<file path="src/rtl/vector_mem_seq.sv">
`default_nettype none
// ============================================================================
//  Module      : vector_mem_seq
//  Description : Vector load/store sequencer. Moves NLANE 16-bit lanes between
//                a word-addressed memory and a wide vector, one lane per
//                accepted memory access, lane i at address base+i.
//  Revision    : 1.0 - initial release
// ============================================================================
module vector_mem_seq #(
   parameter int NLANE = 16,
   parameter int AW    = 16
) (
   input  logic                  clk,
   input  logic                  rst,
   input  logic                  start,
   input  logic [3:0]            opcode,
   input  logic [AW-1:0]         base_addr,
   input  logic [16*NLANE-1:0]   st_data,
   output logic [AW-1:0]         mem_addr,
   output logic                  mem_re,
   output logic                  mem_we,
   output logic [15:0]           mem_wdata,
   input  logic [15:0]           mem_rdata,
   input  logic                  mem_rdy,
   output logic [16*NLANE-1:0]   ld_data,
   output logic                  busy,
   output logic                  done,
   output logic                  err
);

   // Lane counter width; a single-lane build still needs one counter bit.
   localparam int              CW        = (NLANE > 1) ? $clog2(NLANE) : 1;
   localparam logic [CW-1:0]   LAST_LANE = CW'(NLANE - 1);
   localparam logic [3:0]      OP_VLD    = 4'b0100;
   localparam logic [3:0]      OP_VST    = 4'b0101;

   typedef enum logic [1:0] {
      ST_IDLE  = 2'd0,
      ST_LOAD  = 2'd1,
      ST_STORE = 2'd2,
      ST_FIN   = 2'd3
   } state_t;

   // Vectors are held lane-indexed so the current lane is a plain array select.
   typedef logic [NLANE-1:0][15:0] vec_t;

   state_t            state_q, state_d;
   logic [CW-1:0]     cnt_q,   cnt_d;
   logic [AW-1:0]     base_q,  base_d;
   vec_t              st_q,    st_d;
   vec_t              ld_q,    ld_d;
   logic [AW-1:0]     addr_q,  addr_d;
   logic              re_q,    re_d;
   logic              we_q,    we_d;
   logic [15:0]       wdata_q, wdata_d;
   logic              busy_q,  busy_d;
   logic              done_q,  done_d;
   logic              err_q,   err_d;

   logic [CW-1:0]     cnt_inc;
   logic              last_lane;

   assign cnt_inc   = cnt_q + 1'b1;
   assign last_lane = (cnt_q == LAST_LANE);

   // Next-state and next-output computation; every output is registered so the
   // memory sees clean strobes and the address for lane cnt during its access.
   always_comb begin
      state_d = state_q;
      cnt_d   = cnt_q;
      base_d  = base_q;
      st_d    = st_q;
      ld_d    = ld_q;
      addr_d  = addr_q;
      re_d    = re_q;
      we_d    = we_q;
      wdata_d = wdata_q;
      busy_d  = busy_q;
      done_d  = 1'b0;
      err_d   = 1'b0;

      case (state_q)
         ST_IDLE: begin
            if (start) begin
               if (opcode == OP_VLD) begin
                  state_d = ST_LOAD;
                  base_d  = base_addr;
                  cnt_d   = '0;
                  addr_d  = base_addr;
                  re_d    = 1'b1;
                  we_d    = 1'b0;
                  busy_d  = 1'b1;
               end else if (opcode == OP_VST) begin
                  state_d = ST_STORE;
                  base_d  = base_addr;
                  st_d    = st_data;
                  cnt_d   = '0;
                  addr_d  = base_addr;
                  wdata_d = st_data[15:0];
                  re_d    = 1'b0;
                  we_d    = 1'b1;
                  busy_d  = 1'b1;
               end else begin
                  // Rejected command: flag it and stay idle.
                  err_d = 1'b1;
               end
            end
         end

         ST_LOAD: begin
            // mem_rdy low is a wait state: nothing changes.
            if (mem_rdy) begin
               ld_d[cnt_q] = mem_rdata;
               if (last_lane) begin
                  state_d = ST_FIN;
                  cnt_d   = '0;
                  addr_d  = '0;
                  re_d    = 1'b0;
                  done_d  = 1'b1;
               end else begin
                  cnt_d  = cnt_inc;
                  addr_d = base_q + AW'(cnt_inc);
               end
            end
         end

         ST_STORE: begin
            if (mem_rdy) begin
               if (last_lane) begin
                  state_d = ST_FIN;
                  cnt_d   = '0;
                  addr_d  = '0;
                  wdata_d = '0;
                  we_d    = 1'b0;
                  done_d  = 1'b1;
               end else begin
                  cnt_d   = cnt_inc;
                  addr_d  = base_q + AW'(cnt_inc);
                  wdata_d = st_q[cnt_inc];
               end
            end
         end

         ST_FIN: begin
            // done is high during this cycle; any start here is dropped.
            state_d = ST_IDLE;
            busy_d  = 1'b0;
         end

         default: begin
            state_d = ST_IDLE;
            cnt_d   = '0;
            addr_d  = '0;
            re_d    = 1'b0;
            we_d    = 1'b0;
            wdata_d = '0;
            busy_d  = 1'b0;
         end
      endcase
   end

   // State and output registers; reset wins over start and mem_rdy and aborts
   // any command in flight without a done pulse.
   always_ff @(posedge clk) begin
      if (rst) begin
         state_q <= ST_IDLE;
         cnt_q   <= '0;
         base_q  <= '0;
         st_q    <= '0;
         ld_q    <= '0;
         addr_q  <= '0;
         re_q    <= 1'b0;
         we_q    <= 1'b0;
         wdata_q <= '0;
         busy_q  <= 1'b0;
         done_q  <= 1'b0;
         err_q   <= 1'b0;
      end else begin
         state_q <= state_d;
         cnt_q   <= cnt_d;
         base_q  <= base_d;
         st_q    <= st_d;
         ld_q    <= ld_d;
         addr_q  <= addr_d;
         re_q    <= re_d;
         we_q    <= we_d;
         wdata_q <= wdata_d;
         busy_q  <= busy_d;
         done_q  <= done_d;
         err_q   <= err_d;
      end
   end

   assign mem_addr  = addr_q;
   assign mem_re    = re_q;
   assign mem_we    = we_q;
   assign mem_wdata = wdata_q;
   assign ld_data   = ld_q;
   assign busy      = busy_q;
   assign done      = done_q;
   assign err       = err_q;

endmodule
`default_nettype wire

</file>
<file path="config.mk">
export PLATFORM = asap7
export DESIGN_NAME = vector_mem_seq
export DESIGN_NICKNAME = d
export VERILOG_FILES = /design/src/rtl/vector_mem_seq.sv
export SDC_FILE = /design/constraint.sdc
export NUM_CORES = 1
export LEC_CHECK = 0
export ABC_CLOCK_PERIOD_IN_PS = 995
export BUFFER_PORTS_ARGS = -buffer_cell BUFx2_ASAP7_75t_R
export CORE_ASPECT_RATIO = 1.75
export CORE_MARGIN = 2.5
export CORE_UTILIZATION = 55
export CORNER = TC
export DETAILED_ROUTE_END_ITERATION = 10
export PLACE_DENSITY = 0.81
export SETUP_SLACK_MARGIN = 50.0
export SLEW_MARGIN = 25
export SYNTH_ARGS = -nofsm -noshare
export SYNTH_HDL_FRONTEND = slang
export SYNTH_SLANG_ARGS = --single-unit
</file>
<file path="constraint.sdc">
# times in ps, capacitances in fF
create_clock -name clk -period 995 [get_ports clk]
set_clock_uncertainty 10 [all_clocks]
set_input_delay 199 -clock clk [delete_from_list [all_inputs] [get_ports clk]]
set_output_delay 199 -clock clk [all_outputs]
set_load 5 [all_outputs]
</file>
==> results of run 1 <==
==> cell families (layout without fill, tap and decap cells) <==
kind of cell	after synthesis	after routing	share of synthesized area (%)
AOI/OAI and AO/OA	838	838	25.44
xor gates and xnor gates	7	7	0.3013
adders and majority gates	4	4	0.1800
buffers and inverters	707	1100	10.76
DFF	570	570	44.61
and+or+nand+nor	791	791	18.71
==> Yosys cell counts (4+ instances only) <==
master and number:
OA211x2 677, NAND2x1 634, DFFHQNx1 570, INVx1 435, BUFx2 216, AO21x1 106, OR3x1 80, BUFx3 36
AND3x1 23, OA21x2 22, BUFx4f 17, OR2x2 17, AND2x2 14, OAI21x1 11, OR4x1 9, AO221x1 8
AO32x1 6, NOR2x1 6, AOI21x1 5, XOR2x2 4
==> power by group <==
part	leakage, nW	switching, mW	internal [mW]
Clock	16.7	0.231	0.220
Sequential	125	0.00776	0.691
Combinational	288	0.0488	0.0422
==> worst max-delay path by stage <==
stage	to	slack, ps
after floorplan	ld_data[100]$_SDFFE_PP0P_	529
after global placement	st_q[134]$_SDFFE_PP0P_	322
after detailed placement	st_q[134]$_SDFFE_PP0P_	347
after CTS	mem_addr[4]$_SDFFE_PP0P_	418
after global routing	mem_addr[4]$_SDFFE_PP0P_	389
final	st_q[200]$_SDFFE_PP0P_	386
==> sequential cells by signal, summed over array words and instances, names as in the netlist <==
name / flops
mem_re: 1
mem_we: 1
err: 1
ld_data: 256
base_q: 16
st_q: 255
mem_addr: 16
state_q: 2
cnt_q: 4
done: 1
mem_wdata: 16
busy: 1
==> stage by stage <==
| stage | power (mW) | hold WS (ps) | setup slack [ps] | area, um^2 | cells |
|---|---|---|---|---|---|
| after detailed placement | 0.8149 | 51.85 | 347.2 | 405.1 | 3513 |
| after floorplan | 0.7834 | 48.64 | 529.4 | 372.5 | 2917 |
| after global placement | 0.8136 | 51.73 | 321.7 | 404.1 | 3507 |
| final | 1.242 | 52.55 | 386.3 | 416.9 | 3562 |
| after CTS | 1.241 | 52.45 | 417.8 | 416.1 | 3560 |
| after global routing | 1.261 | 56.11 | 388.6 | 416.9 | 3562 |
==> layout make-up <==
cell class / instances / area (um^2) / share of cell area [%]
Tap cell: 252 / 7.348 / 1.762
Clock buffer: 39 / 10.31 / 2.472
Multi-Input combinational cell: 1640 / 166.3 / 39.87
Clock inverter: 8 / 0.6561 / 0.1574
Sequential cell: 570 / 166.3 / 39.87
Inverter: 438 / 19.26 / 4.619
Timing Repair Buffer: 615 / 46.86 / 11.24
==> routing by layer <==
layer	routed length, um	track usage (%)	vias to the layer above
M7	0	0	-
M6	0	0	0
M5	692	4.999	2
M4	1756	7.249	326
M3	4864	24.11	2291
M2	3367	24.67	14941
M1	-	-	10494
==> worst max-delay path, cell delays in order <==
cell and delay (ps):
BUFx2 18, INVx1 16, OR5x1 48, BUFx3 53, OR2x2 73, BUFx10 48
BUFx6f 40, OA211x2 85
==> summary.txt, run 1 <==
Worst EP arrival - 686 ps
clock-pin slew on the worst setup and hold paths - 25 ps
Mapped Cells - 2917
commonest non-fill, non-tap cell in the layout - OA211x2
First-pass DRT Iterations - 4
setup_tns - 0 ps
area grow syn2layout - 11.92%
routability cong. - 0.6012
die area - 972.8 um^2
CTS tree - done
Root Buffer - BUFx8
Num CTS Buffers - 27
critical path peak fanout - 114
Max-slew headroom - 0.5944%
row count - 126
cell count of the worst hold path - 1
Max Cap Viol - 0
unrepaired setup endpoints after global routing - false
ys flop type - DFFHQNx1
Total GRT Usage - 12.41%
Worst Hold End - mem_addr[8]$_SDFFE_PP0P_
Peak supply drop - 1.687 mV
P_leak - 430.0 nW
Gates resized, CTS repair - 0
share of cells above drive strength 1 - 42.60%
Reg2Reg Setup Slack - 396 ps
Hold Crit Class - flip-flop to flip-flop
Synth Warn # - 1
Mapped Area - 372.5 um^2
Avg Cell Area, Syn - 0.1277 um^2
Seq/Total Area, Yosys - 44.61%
DRC viols - 0
CP Class - input port to flip-flop
pin count of the biggest net entering global routing - 174
fmax - 1.643 GHz
Mapped Nets - 3215
power per cell area - 2978 mW/mm^2
I/O pins - 589
pins over their slew limit - 0
hold buffers post-CTS - 0
vias in the first global route - 24888
Util after Layout - 62.52%
Worst R2R Path Depth - 11
Filler cells - 3400
vias - 28054
Final Hold Fails - 0
htree depth - 1
most frequent cells in the layout - OA211x2 (677), NAND2x1 (634), BUFx2 (591)
Chip Height - 39.43 um
terminus of the critical flop-to-flop path - mem_addr[4]$_SDFFE_PP0P_
Synth top area share - 44.61%
NumNets Final - 3590
asr flop ratio synth - 0%
Overflow after GRT - 0
latest clock arrival within the worst-skew pair - 104 ps
final setup vio count - 0
main area contributors after synthesis - DFFHQNx1 (45%), OA211x2 (21%), NAND2x1 (15%)
DP HPWL - 7978 um
Port Buffers - 588
first-pass GRT wire length - 15260 um
Post-Route WL - 10680 um
crit end category - flip-flop
Via-to-Cell Ratio - 7.876
Yosys cell types - 31
Die X - 24.67 um
CTS Sinks - 570
R2R Path Start - cnt_q[0]$_SDFFE_PP0P_
status - completed
1st-iter DRT viols - 1192
CP Launch Point - start
crit start category - input port
measured slew at the worst slew-check pin - 318.1 ps
Tmin final - 608.7 ps
wire length per cell - 2.999 um
Bufs on Longest Clock Path - 3
area leader, netlist - DFFHQNx1
Core ar. - 666.9 um^2
worst hold start - mem_addr[8]$_SDFFE_PP0P_
Ant. Diodes - 0
Setup Fix Bufs, Post-CTS - 0
Req. time, crit path - 1072 ps
Seq cells post-synth - 570
period utilization - 61.18%
antenna-violating nets left - 0
Initial Utilization - 55.87%
No activity file was read; power rests on OpenSTA's default activity.
==> run 2: changes to the inputs <==
--- a/config.mk
+++ b/config.mk
@@ -5,7 +5,7 @@
 export SDC_FILE = /design/constraint.sdc
 export NUM_CORES = 1
 export LEC_CHECK = 0
-export ABC_CLOCK_PERIOD_IN_PS = 995
+export ABC_CLOCK_PERIOD_IN_PS = 575
 export BUFFER_PORTS_ARGS = -buffer_cell BUFx2_ASAP7_75t_R
 export CORE_ASPECT_RATIO = 1.75
 export CORE_MARGIN = 2.5
==> constraint.sdc (replaced) <==
# times in ps, capacitances in fF
create_clock -name clk -period 575 [get_ports clk]
set_clock_uncertainty 10 [all_clocks]
set_input_delay 115 -clock clk [delete_from_list [all_inputs] [get_ports clk]]
set_output_delay 115 -clock clk [all_outputs]
set_load 5 [all_outputs]
==> run 2 against run 1 <==
  * Final area is 0.25% higher
  * Final cell count grew 0.42%
  * Clock power up 73%
  * Combinational power grew 73%
  * Die area did not move
  * Largest cell class unchanged
==> summary.txt, run 2 (synthesis results as in run 1) <==
status - completed
Overflow after GRT - 0 (unchanged)
Combinational Power Share - 7.3% (about the same)
DRC viols - 0 (unchanged)
Port Buffers - 588 (unchanged)
latest clock arrival within the worst-skew pair - 105 ps (about the same)
Total Power - 2.150 mW (+73%)
pins over their slew limit - 0 (unchanged)
M2 layer wirelength in the final routing - 3388 um (+0.62%)
R2R Path Start - cnt_q[1]$_SDFFE_PP0P_
crit start category - flip-flop
period utilization - 81.76%
antenna-violating nets left - 0 (unchanged)
sequential share of power - 56.3% (about the same)
Initial Utilization - 55.87% (unchanged)
Num CTS Buffers - 27 (unchanged)
post-route insts no fill - 3577 (+0.42%)
clock-pin slew on the worst setup and hold paths - 21 ps (-5 ps)
NumNets Final - 3606 (+0.45%)
CTS Sinks - 570 (unchanged)
Req. time, crit path - 652 ps (-420 ps)
htree depth - 1 (unchanged)
crit end category - flip-flop
critical path peak fanout - 17 (-85%)
Gates resized, CTS repair - 0 (unchanged)
Chip Height - 39.43 um (unchanged)
P_leak - 431.3 nW (+0.29%)
Setup Fix Bufs, Post-CTS - 0 (unchanged)
Filler cells - 3280 (-3.5%)
row count - 126 (unchanged)
1st-iter DRT viols - 1009 (-15%)
Bufs on Longest Clock Path - 3 (unchanged)
I/O pins - 589 (unchanged)
internal power - 1.651 mW (+73%)
setup_tns - 0 ps (unchanged)
area grow syn2layout - 12.19%
max reg flops - 256 (unchanged)
Psw - 498.6 uW (+73%)
measured slew at the worst slew-check pin - 234.8 ps (-83.27 ps)
switching fraction of total power - 23.19% (+0.045 points)
share of cells above drive strength 1 - 42.86% (+0.26 points)
Root Buffer - BUFx8
hold buffers post-CTS - 0 (unchanged)
unrepaired setup endpoints after global routing - false
First-pass DRT Iterations - 6 (+2)
Ant. Diodes - 0 (unchanged)
most frequent cells in the layout - OA211x2 (677), NAND2x1 (634), BUFx2 (590)
Max-slew headroom - 26.62% (+26 points)
first-pass GRT wire length - 15460 um (+1.3%)
Die X - 24.67 um (unchanged)
pin count of the biggest net entering global routing - 125 (-28%)
Reg2Reg Setup Slack - 105 ps (-291 ps)
Post-Route WL - 10790 um (+1.0%)
terminus of the critical flop-to-flop path - mem_addr[14]$_SDFFE_PP0P_
Worst R2R Path Depth - 10 (-1)
DP Area - 406.8 um^2 (+0.42%)
Total GRT Usage - 12.59% (+0.18 points)
die area - 972.8 um^2 (unchanged)
Peak supply drop - 4.067 mV (+140%)
Worst Hold End - err$_SDFF_PP0_
Final Hold Fails - 0 (unchanged)
Post-Layout Inst Area - 418.0 um^2 (+0.25%)
wire length per cell - 3.016 um (+0.60%)
Max Cap Viol - 0 (unchanged)
CP Class - flip-flop to flip-flop
routed length on M3 - 5006 um (+2.9%)
Worst EP arrival - 548 ps (-139 ps)
Clk pwr share - 36.3% (about the same)
routability cong. - 0.5988 (-0.40%)
DP HPWL - 8197 um (+2.8%)
vias - 28160 (+0.38%)
Core ar. - 666.9 um^2 (unchanged)
worst hold start - start
commonest non-fill, non-tap cell in the layout - OA211x2
CTS tree - done
M4 wire length - 1730 um (-1.5%)
vias in the first global route - 25085 (+0.79%)
cell count of the worst hold path - 2 (+1)
Tmin final - 470.1 ps
Hold Crit Class - input port to flip-flop
fmax - 2.127 GHz
final setup vio count - 0 (unchanged)
power per cell area - 5143 mW/mm^2 (+73%)
DP Cell Count - 3531 (+0.51%)
Via-to-Cell Ratio - 7.873 (about the same)
==> run 2: metrics by stage <==
step	setup WS (ps)	utilization, %	hold WS (ps)
6_report	104.9	62.68	21.34
3_5_place_dp	107.0	61.00	52.49
3_3_place_gp	110.6	61.00	52.47
2_1_floorplan	157.7	-	48.64
4_1_cts	113.7	62.68	12.28
5_1_grt	94.97	62.68	13.26
==> run 2: metal layers <==
metal  vias to the layer above  part of all wire (%)  global-route usage [%]
M6                           0                 0.037                       0
M2                       15058                    31                   25.23
M5                           4                   6.1                   4.851
M4                         303                    16                   6.716
M3                        2270                    46                   24.93
M1                       10525                     -                       -
M7                           -                     0                       0
==> run 2: worst max path at each step <==
stage	endpoint	slack, ps	from
floorplan	mem_addr[8]$_SDFFE_PP0P_	158	cnt_q[0]$_SDFFE_PP0P_
detailed placement	mem_addr[14]$_SDFFE_PP0P_	107	cnt_q[1]$_SDFFE_PP0P_
CTS	mem_addr[14]$_SDFFE_PP0P_	114	cnt_q[1]$_SDFFE_PP0P_
finish	mem_addr[14]$_SDFFE_PP0P_	105	cnt_q[1]$_SDFFE_PP0P_
global route	mem_addr[14]$_SDFFE_PP0P_	95	cnt_q[1]$_SDFFE_PP0P_
global placement	mem_addr[14]$_SDFFE_PP0P_	111	cnt_q[1]$_SDFFE_PP0P_
==> run 2: power groups by stage <==
| stage | clock network [mW] | logic [mW] | registers (mW) |
|---|---|---|---|
| 6_report | 0.781 | 0.158 | 1.21 |
| 3_5_place_dp | 0 | 0.156 | 1.26 |
| 5_1_grt | 0.812 | 0.164 | 1.21 |
| 3_3_place_gp | 0 | 0.155 | 1.26 |
| 2_1_floorplan | 0 | 0.101 | 1.25 |
| 4_1_cts | 0.781 | 0.157 | 1.21 |
==> run 2: worst max-delay path, stage by stage (launching register included) <==
cell,delay (ps)
DFFHQNx3,102
INVx1,37
NAND2x1,30
NAND2x1,26
FAx1,33
OR2x2,32
OA31x2,27
MAJx2,51
OR3x1,43
XOR2x2,36
AO32x1,24
==> run 2: cell type report <==
class	count	area, um^2	share of cell area [%]
Clock buffer	40	10.38	2.484
Timing Repair Buffer	631	47.68	11.41
Multi-Input combinational cell	1640	166.3	39.78
Inverter	438	19.26	4.608
Sequential cell	570	166.3	39.78
Tap cell	252	7.348	1.758
Clock inverter	6	0.8019	0.1919
==> run 3: changes to the inputs <==
--- a/config.mk
+++ b/config.mk
@@ -5,7 +5,8 @@
 export SDC_FILE = /design/constraint.sdc
 export NUM_CORES = 1
 export LEC_CHECK = 0
-export ABC_CLOCK_PERIOD_IN_PS = 575
+export ABC_AREA = 1
+export ABC_CLOCK_PERIOD_IN_PS = 440
 export BUFFER_PORTS_ARGS = -buffer_cell BUFx2_ASAP7_75t_R
 export CORE_ASPECT_RATIO = 1.75
 export CORE_MARGIN = 2.5
==> constraint.sdc (replaced) <==
# times in ps, capacitances in fF
create_clock -name clk -period 440 [get_ports clk]
set_clock_uncertainty 10 [all_clocks]
set_input_delay 88 -clock clk [delete_from_list [all_inputs] [get_ports clk]]
set_output_delay 88 -clock clk [all_outputs]
set_load 5 [all_outputs]
==> run 3 against run 2 <==
  * Non-clock buffer count is 111 higher
  * Final area is 3.6% higher
  * First-iteration DRC count is 22% lower
  * Die area hardly changed
  * Power is 56% higher
  * Synthesized area hardly changed
  * Critical path depth is 3 higher
  * Flip-flop and latch count stayed put
  * Maximum frequency is 25% higher
==> summary.txt, run 3 <==
Num CTS Buffers - 27 (unchanged)
Overflow after GRT - 0 (unchanged)
Mapped Nets - 3261 (+1.4%)
GR M3 Demand/Resource - 25.32% (+0.39 points)
M2 Usage GRT - 24.92% (-0.31 points)
1st-iter DRT viols - 786 (-22%)
crit start category - flip-flop
CTS Sinks - 570 (unchanged)
Seq/Total Area, Yosys - 44.61% (about the same)
GRT M4 Usage - 7.509% (+0.79 points)
Final Hold Fails - 0 (unchanged)
vias in the first global route - 25033 (-0.21%)
die area - 972.9 um^2 (about the same)
asr flop ratio synth - 0% (unchanged)
ys flop type - DFFHQNx1
latest clock arrival within the worst-skew pair - 104 ps (about the same)
crit end category - flip-flop
I/O pins - 589 (unchanged)
DP Area - 412.4 um^2 (+1.4%)
wire length per cell - 2.917 um (-3.3%)
Tmin final - 377.0 ps (-93.12 ps)
Die X - 24.67 um (about the same)
antenna-violating nets left - 0 (unchanged)
htree depth - 1 (unchanged)
status - completed
commonest non-fill, non-tap cell in the layout - BUFx2
DRC viols - 0 (unchanged)
busiest layer in global routing - M3
pin count of the biggest net entering global routing - 86 (-31%)
critical path peak fanout - 5 (-12)
Bufs on Longest Clock Path - 3 (unchanged)
Filler cells - 3322 (+1.3%)
area leader, netlist - DFFHQNx1
CTS tree - done
Post-Route WL - 10990 um (+1.9%)
unrepaired setup endpoints after global routing - false
Chip Height - 39.43 um (about the same)
fmax - 2.653 GHz (+25%)
Initial Utilization - 55.87% (about the same)
post-route insts no fill - 3768 (+5.3%)
Total GRT Usage - 12.79% (+0.20 points)
most common cell in the netlist - INVx1
Avg Cell Area, Syn - 0.1257 um^2 (-1.5%)
CP Class - flip-flop to flip-flop
P_leak - 437.6 nW (+1.5%)
main area contributors after synthesis - DFFHQNx1 (45%), OA211x2 (16%), NAND2x1 (12%)
Yosys cell types - 31 (unchanged)
NumNets Final - 3795 (+5.2%)
Max Cap Viol - 0 (unchanged)
most frequent cells in the layout - BUFx2 (670), INVx1 (594), DFFHQNx1 (569)
Port Buffers - 588 (unchanged)
measured slew at the worst slew-check pin - 245.5 ps (+10.69 ps)
pins over their slew limit - 0 (unchanged)
Req. time, crit path - 521 ps (-131 ps)
Via-to-Cell Ratio - 7.525 (-4.4%)
Ant. Diodes - 0 (unchanged)
Post-Layout Inst Area - 432.9 um^2 (+3.6%)
Seq cells post-synth - 570 (unchanged)
Root Buffer - BUFx8
period utilization - 85.68% (+3.9 points)
Synth Warn # - 1 (unchanged)
share of cells above drive strength 1 - 41.92% (-0.93 points)
Hold Crit Class - input port to flip-flop
row count - 126 (unchanged)
Core ar. - 666.9 um^2 (unchanged)
vias - 28354 (+0.69%)
DP Cell Count - 3626 (+2.7%)
Peak supply drop - 3.852 mV (-5.3%)
final setup vio count - 0 (unchanged)
First-pass DRT Iterations - 6 (unchanged)
routability cong. - 0.6084 (+1.6%)
Mapped Cells - 2963 (+1.6%)
max reg flops - 256 (unchanged)
area grow syn2layout - 16.18%
clock-pin slew on the worst setup and hold paths - 21 ps (about the same)
Mapped Area - 372.6 um^2 (about the same)
first-pass GRT wire length - 15560 um (+0.61%)
setup_tns - 0 ps (unchanged)
cell count of the worst hold path - 3 (+1)
power per cell area - 7734 mW/mm^2 (+50%)
Worst R2R Path Depth - 13 (+3)
Max-slew headroom - 23.28% (-3.3 points)
Worst EP arrival - 458 ps (-89 ps)
Synth top area share - 44.61% (about the same)
most frequent cells after synthesis - INVx1 (597), DFFHQNx1 (570), NAND2x1 (532)
DP HPWL - 8525 um (+4.0%)
[run 3: cell types whose count changed in the layout (fill, tap and decap cells not counted), sizes merged, moves of 52 or more]
cell | before | now
AO22 | 1 | 126
INV | 443 | 606
NAND2 | 634 | 534
AOI21 | 5 | 61
OA211 | 677 | 516
AO21 | 106 | 54
OR3 | 80 | 5
OA21 | 22 | 115
BUF | 671 | 781
[run 3: final cells by class]
type	count	area (um^2)	area share, %
clock buffers	39	11.63	2.688
flip-flops and latches	570	166.2	38.40
multi-input cells	1558	162.9	37.63
inverters	598	26.26	6.066
clock inverters	9	1.021	0.2358
repair buffers	742	57.46	13.27
well taps	252	7.348	1.698
[run 3: path summary, 6_finish.rpt]
kind,startpoint,to,slack [ps]
worst max-delay path,cnt_q[1]$_SDFFE_PP0P_,mem_addr[4]$_SDFFE_PP0P_,63
worst max register to register,cnt_q[1]$_SDFFE_PP0P_,mem_addr[4]$_SDFFE_PP0P_,63
worst min-delay path,st_data[15],mem_wdata[15]$_SDFFE_PP0P_,5
worst min register to register,mem_addr[14]$_SDFFE_PP0P_,mem_addr[14]$_SDFFE_PP0P_,57
[run 3: what timing repair did]
item,CTS,global route
setup endpoints to repair,3,20
resized for setup,0,1
setup buffers,2,2
hold buffers,26,54
pin swaps,1,2
endpoints found under the hold margin,26,54
[run 3: cells by family (layout without fill, tap and decap cells)]
group | Yosys count | after routing | synth area share [%]
buf+inv | 835 | 1388 | 11.70
xor+xnor | 4 | 4 | 0.1761
simple gates | 645 | 645 | 15.36
fa+ha+maj | 2 | 2 | 0.1096
flops | 570 | 570 | 44.61
compound gates | 907 | 907 | 28.05
[run 3: where the power goes]
| group | internal (mW) | switching [mW] |
|---|---|---|
| Combinational | 0.219 | 0.356 |
| Clock | 0.576 | 0.536 |
| Sequential | 1.63 | 0.0351 |
| Total | 2.42 | 0.926 |
[run 3: critical path, stage by stage (launching register included)]
cell,delay [ps]
DFFHQNx2,71
BUFx6f,26
NOR2x2,13
NOR2x1,12
INVx1,17
FAx1,31
AND2x2,33
INVx1,13
OAI21x1,13
OAI21x1,39
INVx1,24
NAND2x1,15
AND3x1,25
OA21x2,23
[run 3: metrics by stage]
stage | utilization (%) | hold WS (ps) | total power, mW | setup slack, ps
6_report | 64.91 | 4.731 | 3.348 | 63.00
5_1_grt | 64.91 | -0.6307 | 3.410 | 49.99
4_1_cts | 64.06 | 0.01125 | 3.337 | 50.86
3_5_place_dp | 61.85 | 56.73 | 2.274 | 43.18
3_3_place_gp | 61.80 | 56.51 | 2.267 | 51.03
2_1_floorplan | - | 54.42 | 2.130 | 50.50
[run 3: layer usage]
layer	vias to the layer above	routed length, um
M1	10729	-
M6	0	0
M3	2222	5095
M5	6	688
M7	-	0
M2	15080	3382
M4	317	1826
